<file path="config.mk">
export PLATFORM = asap7
export DESIGN_NAME = nanov_store_capture
export DESIGN_NICKNAME = d
export VERILOG_FILES = /design/src/rtl/nanov_store_capture_pkg.sv /design/src/rtl/nanov_store_capture_event_fifo.sv /design/src/rtl/nanov_store_capture.sv
export SDC_FILE = /design/constraint.sdc
export NUM_CORES = 1
export LEC_CHECK = 0
export BUFFER_PORTS_ARGS = -buffer_cell BUFx2_ASAP7_75t_R
export CAP_MARGIN = 20
export CORE_MARGIN = 1
export CORE_UTILIZATION = 50
export CORNER = TC
export CTS_BUF_LIST = BUFx4_ASAP7_75t_R BUFx8_ASAP7_75t_R
export DETAILED_ROUTE_END_ITERATION = 8
export PLACE_DENSITY = 0.73
export RECOVER_POWER = 100
export SLEW_MARGIN = 20
export SYNTH_ARGS = -nofsm -noshare
export SYNTH_HDL_FRONTEND = slang
export SYNTH_HIERARCHICAL = 1
export SYNTH_MINIMUM_KEEP_SIZE = 0
export SYNTH_SLANG_ARGS = --single-unit
export TNS_END_PERCENT = 5
</file>
<file path="constraint.sdc">
# times in ps, capacitances in fF
create_clock -name clk -period 430 [get_ports clk]
set_input_delay 86 -clock clk [delete_from_list [all_inputs] [get_ports clk]]
set_output_delay 86 -clock clk [all_outputs]
set_load 0.5 [all_outputs]
</file>
<file path="src/rtl/nanov_store_capture_pkg.sv">
// nanov_store_capture_pkg: shared widths and bit-reversal helper for the store capture block
package nanov_store_capture_pkg;
  localparam int XLEN = 32;
  localparam int EV_W = 2 * XLEN;
  function automatic logic [XLEN-1:0] bit_reverse(input logic [XLEN-1:0] v);
    logic [XLEN-1:0] r;
    for (int i = 0; i < XLEN; i++) r[i] = v[XLEN-1-i];
    return r;
  endfunction
endpackage

</file>
<file path="src/rtl/nanov_store_capture_event_fifo.sv">
// nanov_store_capture_event_fifo: first-word fall-through event queue with occupancy count
module nanov_store_capture_event_fifo #(
  parameter int WIDTH = 64,
  parameter int DEPTH = 4
) (
  input  logic                       clk,
  input  logic                       rstn,
  input  logic                       push,
  input  logic [WIDTH-1:0]           din,
  input  logic                       pop,
  output logic [WIDTH-1:0]           dout,
  output logic [$clog2(DEPTH+1)-1:0] count,
  output logic                       full,
  output logic                       empty
);
  localparam int AW = $clog2(DEPTH);
  localparam int CW = $clog2(DEPTH+1);
  logic [WIDTH-1:0] mem [DEPTH];
  logic [AW-1:0] wptr, rptr;
  logic do_push, do_pop;
  assign empty   = count == '0;
  assign full    = count == CW'(DEPTH);
  assign do_pop  = pop && !empty;
  assign do_push = push && (!full || do_pop);
  assign dout    = empty ? '0 : mem[rptr];
  always_ff @(posedge clk or negedge rstn)
    if (!rstn) begin
      wptr  <= '0;
      rptr  <= '0;
      count <= '0;
    end else begin
      if (do_push) wptr <= wptr + 1'b1;
      if (do_pop) rptr <= rptr + 1'b1;
      count <= count + CW'(do_push) - CW'(do_pop);
    end
  always_ff @(posedge clk)
    if (do_push) mem[wptr] <= din;
endmodule

</file>
<file path="src/rtl/nanov_store_capture.sv">
// nanov_store_capture: latches CPU store strobes, decodes an output register window and queues store events
module nanov_store_capture import nanov_store_capture_pkg::*; #(
  parameter int              XLEN         = nanov_store_capture_pkg::XLEN,
  parameter int              DEPTH        = 4,
  parameter int              NUM_REGS     = 4,
  parameter logic [XLEN-1:0] BASE_ADDR    = 'h1000,
  parameter int              REVERSE_DATA = 1
) (
  input  logic                       clk,
  input  logic                       rstn,
  input  logic [XLEN-1:0]            cpu_data,
  input  logic                       store_data_in,
  input  logic                       store_addr_in,
  output logic [XLEN-1:0]            addr,
  output logic [XLEN-1:0]            data,
  output logic [NUM_REGS*XLEN-1:0]   reg_out,
  output logic                       ev_valid,
  input  logic                       ev_ready,
  output logic [XLEN-1:0]            ev_addr,
  output logic [XLEN-1:0]            ev_data,
  output logic [$clog2(DEPTH+1)-1:0] fifo_count,
  output logic                       overflow,
  input  logic                       clr_overflow
);
  logic [XLEN-1:0] rev_data, off;
  logic [NUM_REGS-1:0] sel;
  logic full, empty, drop;
  for (genvar i = 0; i < XLEN; i++) begin : g_rev
    assign rev_data[i] = (REVERSE_DATA != 0) ? cpu_data[XLEN-1-i] : cpu_data[i];
  end
  // An offset of exactly 4*k covers both word alignment and the window bound
  assign off = addr - BASE_ADDR;
  for (genvar k = 0; k < NUM_REGS; k++) begin : g_sel
    assign sel[k] = store_data_in && off == XLEN'(k * 4);
  end
  assign ev_valid = !empty;
  assign drop     = store_data_in && full && !ev_ready;
  always_ff @(posedge clk or negedge rstn)
    if (!rstn) begin
      addr     <= '0;
      data     <= '0;
      reg_out  <= '0;
      overflow <= 1'b0;
    end else begin
      if (store_addr_in && !store_data_in) addr <= cpu_data;
      if (store_data_in) data <= rev_data;
      for (int k = 0; k < NUM_REGS; k++)
        if (sel[k]) reg_out[k*XLEN +: XLEN] <= rev_data;
      overflow <= drop ? 1'b1 : clr_overflow ? 1'b0 : overflow;
    end
  nanov_store_capture_event_fifo #(.WIDTH(2*XLEN), .DEPTH(DEPTH)) u_fifo (
    .clk   (clk),
    .rstn  (rstn),
    .push  (store_data_in),
    .din   ({addr, rev_data}),
    .pop   (ev_ready),
    .dout  ({ev_addr, ev_data}),
    .count (fifo_count),
    .full  (full),
    .empty (empty)
  );
endmodule
</file>
# ---- Yosys cells after proc, flatten, opt, wreduce, memory -nomap -nowiden
# Memory sizes are Yosys's and may differ from the RTL's.
# Cells that the tools add are included.
dict set report totals {
  elab_cells 42
  ram_bits 256
  memories 1
  register_bits 200
}
dict set report classes {
  n_eq_ne 4
  muxes 5
  addsub 5
  n_reduce_logical 17
}
# memory depth width read_ports rd_clocked_by_memory_dff write_ports line
set memory_table {}
lappend memory_table {u_fifo.mem 4 64 1 0 1 nanov_store_capture_event_fifo.sv:18} ;# logic [WIDTH-1:0] mem [DEPTH];
# operator n
set ops {}
lappend ops {{== test 32 x 4 -> 1 bit, second input constant} 2}
lappend ops {{2-to-1 mux 64 bit} 1}
lappend ops {{== test 32 x 3 -> 1 bit, second input constant} 1}
lappend ops {{logical NOT 32 bit} 1}
lappend ops {{subtractor 32 x 13 -> 32 bit, second input constant} 1}
lappend ops {{logical AND 1 bit} 9}
lappend ops {{adder 2 x 1 -> 2 bit, second input constant} 2}
lappend ops {{logical NOT 1 bit} 4}
lappend ops {{2-to-1 mux 1 bit} 4}
lappend ops {{adder 3 x 1 -> 3 bit} 1}
lappend ops {{== test 3 bit, second input constant} 1}
lappend ops {{logical NOT 3 bit} 1}
lappend ops {{subtractor 3 x 1 -> 3 bit} 1}
lappend ops {{nonzero test 2 bit} 1}
lappend ops {{logical OR 1 bit} 1}

# ---- Depth between registers and ports, before layout
# Gate-level depths: netlist of run 1.
dict set report depth {
  ltp_word 7
  depth_mapped 8
}

# ---- Cells and area by module
# The synthesis of run 1 kept the hierarchy.
# mod seq_area_each_um2 cells_each n_inst area_per_inst_um2
set modules_own_cells {}
lappend modules_own_cells {nanov_store_capture_event_fifo 77.303 1382 1 177.366}
lappend modules_own_cells {nanov_store_capture 73.162 875 1 130.243}

# ---- Least setup slack after synthesis of run 1
# No wires, ideal clock.
dict set report synth_path {
  kind {register to register}
  startpoint {reg u_fifo.count[1]}
  endpoint {reg u_fifo.count[2]}
  stages_incl_launch_ff 9
  n_path_buf 1
  setup_ps 18.8
  slack_ps 107.3
  arrival_ps 303.9
  synth_period_minus_slack_ps 322.7
  path_cell_list {DFFASRHQNx1 AND2x2 NAND2x1 BUFx2 NAND2x1 OR2x2 FAx1 XNOR2x2 XNOR2x2}
}
dict set report synth_via {
  elab_chain_len 7
  elab_cells_between_ends 9
}
# element line
set synth_rtl {}
lappend synth_rtl {{from (decl)} nanov_store_capture_event_fifo.sv:12} ;# output logic [$clog2(DEPTH+1)-1:0] count,
lappend synth_rtl {{from (signal assigned)} nanov_store_capture_event_fifo.sv:34} ;# count <= count + CW'(do_push) - CW'(do_pop);
lappend synth_rtl {{logical NOT 3 bit} nanov_store_capture_event_fifo.sv:21} ;# assign empty = count == '0;
lappend synth_rtl {{logical NOT 1 bit} nanov_store_capture_event_fifo.sv:23} ;# assign do_pop = pop && !empty;
lappend synth_rtl {{logical AND 1 bit} nanov_store_capture_event_fifo.sv:23}
lappend synth_rtl {{logical OR 1 bit} nanov_store_capture_event_fifo.sv:24} ;# assign do_push = push && (!full || do_pop);
lappend synth_rtl {{logical AND 1 bit} nanov_store_capture_event_fifo.sv:24}
lappend synth_rtl {{adder 3 x 1 -> 3 bit} nanov_store_capture_event_fifo.sv:34}
lappend synth_rtl {{subtractor 3 x 1 -> 3 bit *} nanov_store_capture_event_fifo.sv:34}
# Mark *: on every way between the ends. The rest lies on a longest branch, timed or not.
# A chain may end at the register's enable or synchronous reset.

# ---- Final worst setup path of run 1
dict set report layout_path {
  startpoint {reg u_fifo.count[0]}
  endpoint {out ev_data[21]}
}
dict set report layout_via {
  elab_chain_len 2
}
# element line
set layout_rtl {}
lappend layout_rtl {{logical NOT 3 bit} nanov_store_capture_event_fifo.sv:21}
lappend layout_rtl {{2-to-1 mux 64 bit} nanov_store_capture_event_fifo.sv:25} ;# assign dout = empty ? '0 : mem[rptr];
lappend layout_rtl {{to (decl)} nanov_store_capture.sv:20} ;# output logic [XLEN-1:0] ev_data,
# Every way passes these cells.

==> results of run 1 <==
-- through the flow --
step	setup slack, ps	hold slack, ps	cell area (um^2)	setup TNS [ps]
6_report	11.44	18.65	348.1	0
5_1_grt	-2.730	11.33	348.1	-26.22
4_1_cts	-1.838	13.24	345.2	-12.24
3_5_place_dp	66.66	66.95	330.8	0
3_3_place_gp	70.17	65.25	330.8	0
2_1_floorplan	107.3	62.63	316.3	0
-- area by class of cell --
class | count | area share (%)
clock buffer | 85 | 3.811
multi-input combinational | 1279 | 35.76
sequential | 456 | 43.22
inverter | 337 | 4.251
timing repair buffer | 362 | 8.682
tie | 200 | 2.513
tap | 182 | 1.524
clock inverter | 13 | 0.2387
-- metal layers --
| metal | vias to the layer above | share of wire (%) |
|---|---|---|
| M1 | 8124 | - |
| M2 | 12170 | 37 |
| M3 | 1581 | 48 |
| M4 | 252 | 12 |
| M5 | 0 | 3.0 |
| M6 | 0 | 0 |
| M7 | - | 0 |
-- worst min-delay path by stage --
| stage | slack, ps | start | to |
|---|---|---|---|
| after global routing | 11 | clr_overflow | overflow |
| after detailed placement | 67 | u_fifo/mem[3][21] | u_fifo/mem[3][21] |
| final | 19 | clr_overflow | overflow |
| after global placement | 65 | u_fifo/count[0] | u_fifo/count[0] |
| after floorplan | 63 | u_fifo/count[0] | u_fifo/count[0] |
| after CTS | 13 | rstn | reg_out[40] |
-- state kept, by name (all words and copies together) (netlist names) --
name	cells
u_fifo/mem	256
reg_out	128
addr	32
data	32
u_fifo/count	3
u_fifo/rptr	2
u_fifo/wptr	2
overflow	1
-- worst min-delay path, stage by stage --
cell and delay [ps]:
BUFx2 13, INVx1 5, AO32x1 17
-- Yosys cell counts --
cell           n  area [um^2]
AOI21x1        1       0.1166
OA21x2       258        26.33
AO211x2        1       0.2333
INVx2          1      0.05832
AND4x1         3       0.3062
TIEHIx1        2      0.08748
AND5x2         1       0.2916
BUFx8          1       0.1750
XNOR2x2        8        1.283
AO32x1         1       0.1166
BUFx2         82        5.978
NAND3x1        1       0.1604
BUFx4f         5       0.5832
NAND2x1      137        11.98
INVx1        335        14.65
INVx3          1      0.07290
AO21x2        40        4.082
NOR2x1       193        16.88
AND3x1        38        3.324
XOR2x2         2       0.3208
OR4x1        120        12.25
DFFASRHQNx1  200        75.82
BUFx6f        32        4.666
AO21x1       215        18.81
OR5x1          1       0.1166
DFFHQNx1     256        74.65
OR3x1         68        5.949
BUFx12f        5        1.312
OR4x2          8       0.9331
OR5x2          4       0.5249
OA211x2      131        15.28
NOR3x2         4        1.166
OR2x2          4       0.3499
AND2x2        38        3.324
FAx1           1       0.2041
AO221x1        1       0.1458
BUFx3         58        5.074
-- cells by family (layout without fill, tap and decap cells) --
| logic type | Yosys count | count (layout) |
|---|---|---|
| other | 2 | 200 |
| DFF | 456 | 456 |
| and+or+nand+nor | 620 | 620 |
| adders and majority gates | 1 | 1 |
| xor gates and xnor gates | 10 | 10 |
| buffers and inverters | 520 | 797 |
| AOI/OAI and AO/OA | 648 | 648 |
-- report_power, final --
part | leakage [uW] | total (uW) | internal [uW] | switching [uW]
registers | 0.0889 | 2000 | 1750 | 248
clock network | 0.0185 | 1040 | 592 | 453
logic | 0.169 | 2370 | 1290 | 1080
total | 0.276 | 5420 | 3630 | 1790
-- what timing repair did --
action                                  CTS  global route
cloned                                    0            11
endpoints found under the setup margin   65            59
pin swaps                                 0             1
gates resized for setup                  12            27
setup buffers                             1             8
==> results.sh, run 1 <==
export IMPL_final_cells=2914
export IMPL_final_common_cell="INVx1"
export IMPL_worstPathCellList="AND2x2 > NAND2x1 > BUFx6f > OA21x2 > BUFx2"
export IMPL_wl_per_cell_um=2.562
export IMPL_nFillCells=3074
export IMPL_place_congestion=0.5697
export IMPL_die_h_um=26.80
export IMPL_total_power_uw=5419
export IMPL_cpPeakStageDelay_ps=75
export IMPL_via_count=22130
export IMPL_drtIter0Drc=672
export IMPL_dr_wl_m4_um=867
export IMPL_ff2ff_path_depth=6
export IMPL_cts_tree="built"
export IMPL_reg2reg_to="reg_out[124]"
export IMPL_worst_pin_slew_ps=293.7
export IMPL_holdPathStages=3
export IMPL_cp_slowest_cell="DFFASRHQNx1"
export IMPL_crit_type="reg2out"
export IMPL_dp_cells=2797
export IMPL_dieArea_um2=718.4
export IMPL_grt_max_degree=84
export IMPL_cp_top_family="flip-flops"
export IMPL_core_rowCount=91
export IMPL_rsz0062_at_grt="true"
export IMPL_path_depth=5
export IMPL_yosysWarnings=33
export IMPL_gr_total_overflow=0
export IMPL_diodes=0
export IMPL_clock_sinks=456
export IMPL_min_period_ps=418.6
export IMPL_hold_path_class="in2reg"
export IMPL_grtUsagem4_pct=3.722
export IMPL_clock_path_buffers=3
export IMPL_m3_usage_pct=23.05
export IMPL_core_area_um2=607.7
export IMPL_irDropWorstVdd_mv=5.600
export IMPL_clk_latency_ps=89
export IMPL_reg2reg_slack_ps=47
export IMPL_dp_hpwl_um=4807
export IMPL_synthAdderAreaFrac_pct=0.06636
export IMPL_fin_nets=2729
export IMPL_cts_hold_buffers=0
export IMPL_grt_use_m2_pct=28.24
export IMPL_synth_compound_area_share_pct=21.17
export IMPL_first_pass_iters=4
export IMPL_drtAntennaViolNets=0
export IMPL_grt_use_total_pct=11.73
export IMPL_cp_data_required_time_ps=344
export IMPL_wl_um=7466
export IMPL_drt_m2_wl_um=2779
export IMPL_fin_skew_ps=6.007
export IMPL_routed_wl_m3_um=3592
export IMPL_cts_buffers=54
export IMPL_p_per_area_nw_per_um2=15570
export IMPL_cts_root_buffer="BUFx8"
export IMPL_synth_simple_gate_area_share_pct=18.71
export IMPL_final_util_pct=57.29
export IMPL_synth_comb_area_leader="compound AO/OA/AOI/OAI gates"
export IMPL_post_route_period_util_pct=97.34
export IMPL_cp_arrival_ps=333
export IMPL_finalSetupViolCount=0
export IMPL_setup_worst_path_end="ev_data[21]"
export IMPL_max_cap_violations=0
export IMPL_grt_first_pass_wirelength_um=10930
export IMPL_h_tree_depth=2
export IMPL_areaGrowthSynthToFinish_pct=13.17
export IMPL_crit_start="u_fifo/count[0]"
export IMPL_first_global_vias=19640
export IMPL_start_kind="flip-flop"
export IMPL_crit_fanout=38
export IMPL_syn_cell_area_um2=307.6
export IMPL_multi_input_area_um2=124.5
export IMPL_crit_path_end_kind="primary output"
export IMPL_hold_viol_final=0
export IMPL_synthXorXnorAreaFrac_pct=0.5214
export IMPL_outcome="completed"
export IMPL_ff_latch_area_um2=150.5
export IMPL_io_pins=299
export IMPL_fmax_mhz=2389
export IMPL_cp_buffers_inverters=2
export IMPL_syn_inst=2257
export IMPL_slew_headroom_pct=8.214
export IMPL_p_leak_uw=0.2764
export IMPL_r2r_start="addr[22]"
export IMPL_numPortBuffers=298
export IMPL_final_cell_mix="INVx1, BUFx2, OA21x2"
export IMPL_drv_slew=0
export IMPL_die_x_um=26.80
export IMPL_yosysSeqAreaShare_pct=48.91
export IMPL_clk_pin_slew_worst_paths_ps=15
export IMPL_drc_errors=0
export IMPL_drive_above_1_share_pct=35.10
export IMPL_initial_core_util_pct=50.62
export IMPL_synthDistinctLibCells=37
export IMPL_ys_seq_elements=456
export IMPL_busiest_layer="M2"
export IMPL_viasPerCell=7.593
export IMPL_syn_area_per_cell_um2=0.1363
Note: power is estimated with default switching activity, not from simulation.
==> inputs of run 2 (changes only) <==
--- a/config.mk
+++ b/config.mk
@@ -7,6 +7,7 @@
 export LEC_CHECK = 0
 export BUFFER_PORTS_ARGS = -buffer_cell BUFx2_ASAP7_75t_R
 export CAP_MARGIN = 20
+export CORE_ASPECT_RATIO = 0.8
 export CORE_MARGIN = 1
 export CORE_UTILIZATION = 50
 export CORNER = TC
==> constraint.sdc (replaced) <==
# times in ps, capacitances in fF
create_clock -name clk -period 430 [get_ports clk]
set_input_delay 64.5 -clock clk [delete_from_list [all_inputs] [get_ports clk]]
set_output_delay 64.5 -clock clk [all_outputs]
set_load 0.5 [all_outputs]
==> results.sh, run 2 (synthesis gave the netlist of run 1 again) <==
export IMPL_hold_viol_final=0
export IMPL_io_pins=299
export IMPL_setup_tns_final_ps=0
export IMPL_cp_arrival_ps=355
export IMPL_drtAntennaViolNets=0
export IMPL_h_tree_depth=2
export IMPL_fin_nets=2716
export IMPL_wl_um=7464
export IMPL_first_pass_iters=4
export IMPL_wl_per_cell_um=2.558
export IMPL_slew_headroom_pct=-7.902
export IMPL_irDropWorstVdd_mv=5.590
export IMPL_violations="max-slew violations"
export IMPL_numPortBuffers=298
export IMPL_cts_buffers=53
export IMPL_dieArea_um2=719.0
export IMPL_p_per_area_nw_per_um2=15380
export IMPL_largest_register="u_fifo/mem"
export IMPL_grt_use_total_pct=12.16
export IMPL_drive_above_1_share_pct=34.70
export IMPL_core_rowCount=81
export IMPL_nFillCells=3255
export IMPL_fin_skew_ps=7.215
export IMPL_viasPerCell=7.586
export IMPL_via_count=22140
export IMPL_grt_max_degree=93
export IMPL_internal_power_uw=3547
export IMPL_cts_tree="built"
export IMPL_clock_path_buffers=3
export IMPL_seqPwrFrac_pct=37.7
export IMPL_clkPwrFrac_pct=19.4
export IMPL_top_regs="u_fifo/mem x256, reg_out x128"
export IMPL_core_area_um2=605.8
export IMPL_diodes=0
export IMPL_drv_slew=138
export IMPL_switching_share_pct=33.06
export IMPL_first_global_vias=19920
export IMPL_largest_register_ffs=256
export IMPL_cp_data_required_time_ps=366
export IMPL_die_x_um=29.73
export IMPL_p_switching_uw=1752
export IMPL_total_power_uw=5299
export IMPL_dp_hpwl_um=4865
export IMPL_final_util_pct=56.88
export IMPL_drc_errors=0
export IMPL_hold_path_class="in2reg"
export IMPL_min_period_ps=419.7
export IMPL_p_leak_uw=0.2691
export IMPL_rsz0062_at_grt="false"
export IMPL_cts_root_buffer="BUFx8"
export IMPL_clock_sinks=456
export IMPL_finalSetupViolCount=0
export IMPL_fmax_mhz=2383
export IMPL_clk_pin_slew_worst_paths_ps=16
export IMPL_post_route_period_util_pct=97.61
export IMPL_final_cell_mix="INVx1, BUFx2, OA21x2"
export IMPL_start_kind="flip-flop"
export IMPL_worst_pin_slew_ps=345.3
export IMPL_gr_total_overflow=0
export IMPL_die_h_um=24.19
export IMPL_clk_latency_ps=90
export IMPL_grt_first_pass_wirelength_um=11190
export IMPL_crit_type="reg2out"
export IMPL_crit_path_end_kind="primary output"
export IMPL_areaGrowthSynthToFinish_pct=12.03
export IMPL_place_congestion=0.5660
export IMPL_dpl_cell_area_um2=331.4
export IMPL_final_common_cell="INVx1"
export IMPL_comb_power_share_pct=43.0
export IMPL_crit_fanout=64
export IMPL_initial_core_util_pct=50.77
export IMPL_final_cell_area_um2=344.6
export IMPL_outcome="complete, but fails checks"
export IMPL_drtIter0Drc=627
export IMPL_max_cap_violations=0
## run 2: cell count changes in the layout (fill, tap and decap cells not counted), moves of 3 or more
cell / before / now
BUFx2: 305 / 321
BUFx8: 66 / 61
BUFx12f: 6 / 0
INVx2: 6 / 3
BUFx6f: 12 / 6
BUFx4f: 4 / 0
## run 2: stage by stage
stage | instances | setup WS (ps) | hold WS (ps)
after global placement | 2821 | 75.43 | 65.58
after global routing | 2918 | 5.577 | 6.907
after floorplan | 2455 | 107.3 | 43.34
after CTS | 2917 | 6.064 | 4.344
final | 2918 | 10.29 | 13.29
after detailed placement | 2821 | 77.79 | 66.99
## run 2: worst max-delay path, cell delays in order, from the launching register on
cell and delay, ps:
DFFASRHQNx1 68, BUFx6f 27, BUFx6f 34, OA211x2 59, OA21x2 26, BUFx2 19
## run 2: worst paths after layout
check                      slack [ps]         startpoint  cells past startpoint                 to
setup / recovery                   10     u_fifo/rptr[1]                      5        ev_data[31]
hold / removal                     13       clr_overflow                      4           overflow
setup reg to reg                   21           addr[22]                      6        reg_out[16]
hold reg to reg                    67  u_fifo/mem[3][12]                      2  u_fifo/mem[3][12]
max in group asynchronous         160               rstn                      3            data[0]
min in group asynchronous          47               rstn                      2         reg_out[7]
## run 2: repair_timing
item | in CTS | in global routing
hold buffers | 2 | 0
setup endpoints to repair | 22 | 19
setup buffers | 1 | 1
hold endpoints to repair | 53 | 0
gates cloned | 0 | 0
pin swaps | 0 | 0
resized for setup | 1 | 1
## run 2: layout make-up
class | instances | area (um^2) | share of cell area [%]
Sequential cell | 456 | 150.5 | 43.66
Multi-Input combinational cell | 1279 | 124.5 | 36.12
Timing Repair Buffer | 350 | 26.40 | 7.662
Inverter | 337 | 14.76 | 4.281
Clock buffer | 83 | 12.92 | 3.748
Tie cell | 200 | 8.748 | 2.538
Tap cell | 203 | 5.919 | 1.718
Clock inverter | 10 | 0.9331 | 0.2708
## run 2: power by group through the flow
stage / clock network, uW / logic [uW] / registers (uW)
after CTS: 1030 / 2280 / 2000
after floorplan: 0 / 1890 / 2010
after global routing: 1070 / 2400 / 2020
after detailed placement: 0 / 2270 / 2030
after global placement: 0 / 2250 / 2030
final: 1030 / 2280 / 2000
## run 2: layer usage
layer,vias up,GRT usage [%],routed length [um]
M7,-,0,0
M6,0,0,0
M5,2,2.370,218
M4,232,4.400,1016
M3,1663,23.01,3396
M2,12140,30.15,2833
M1,8094,-,-
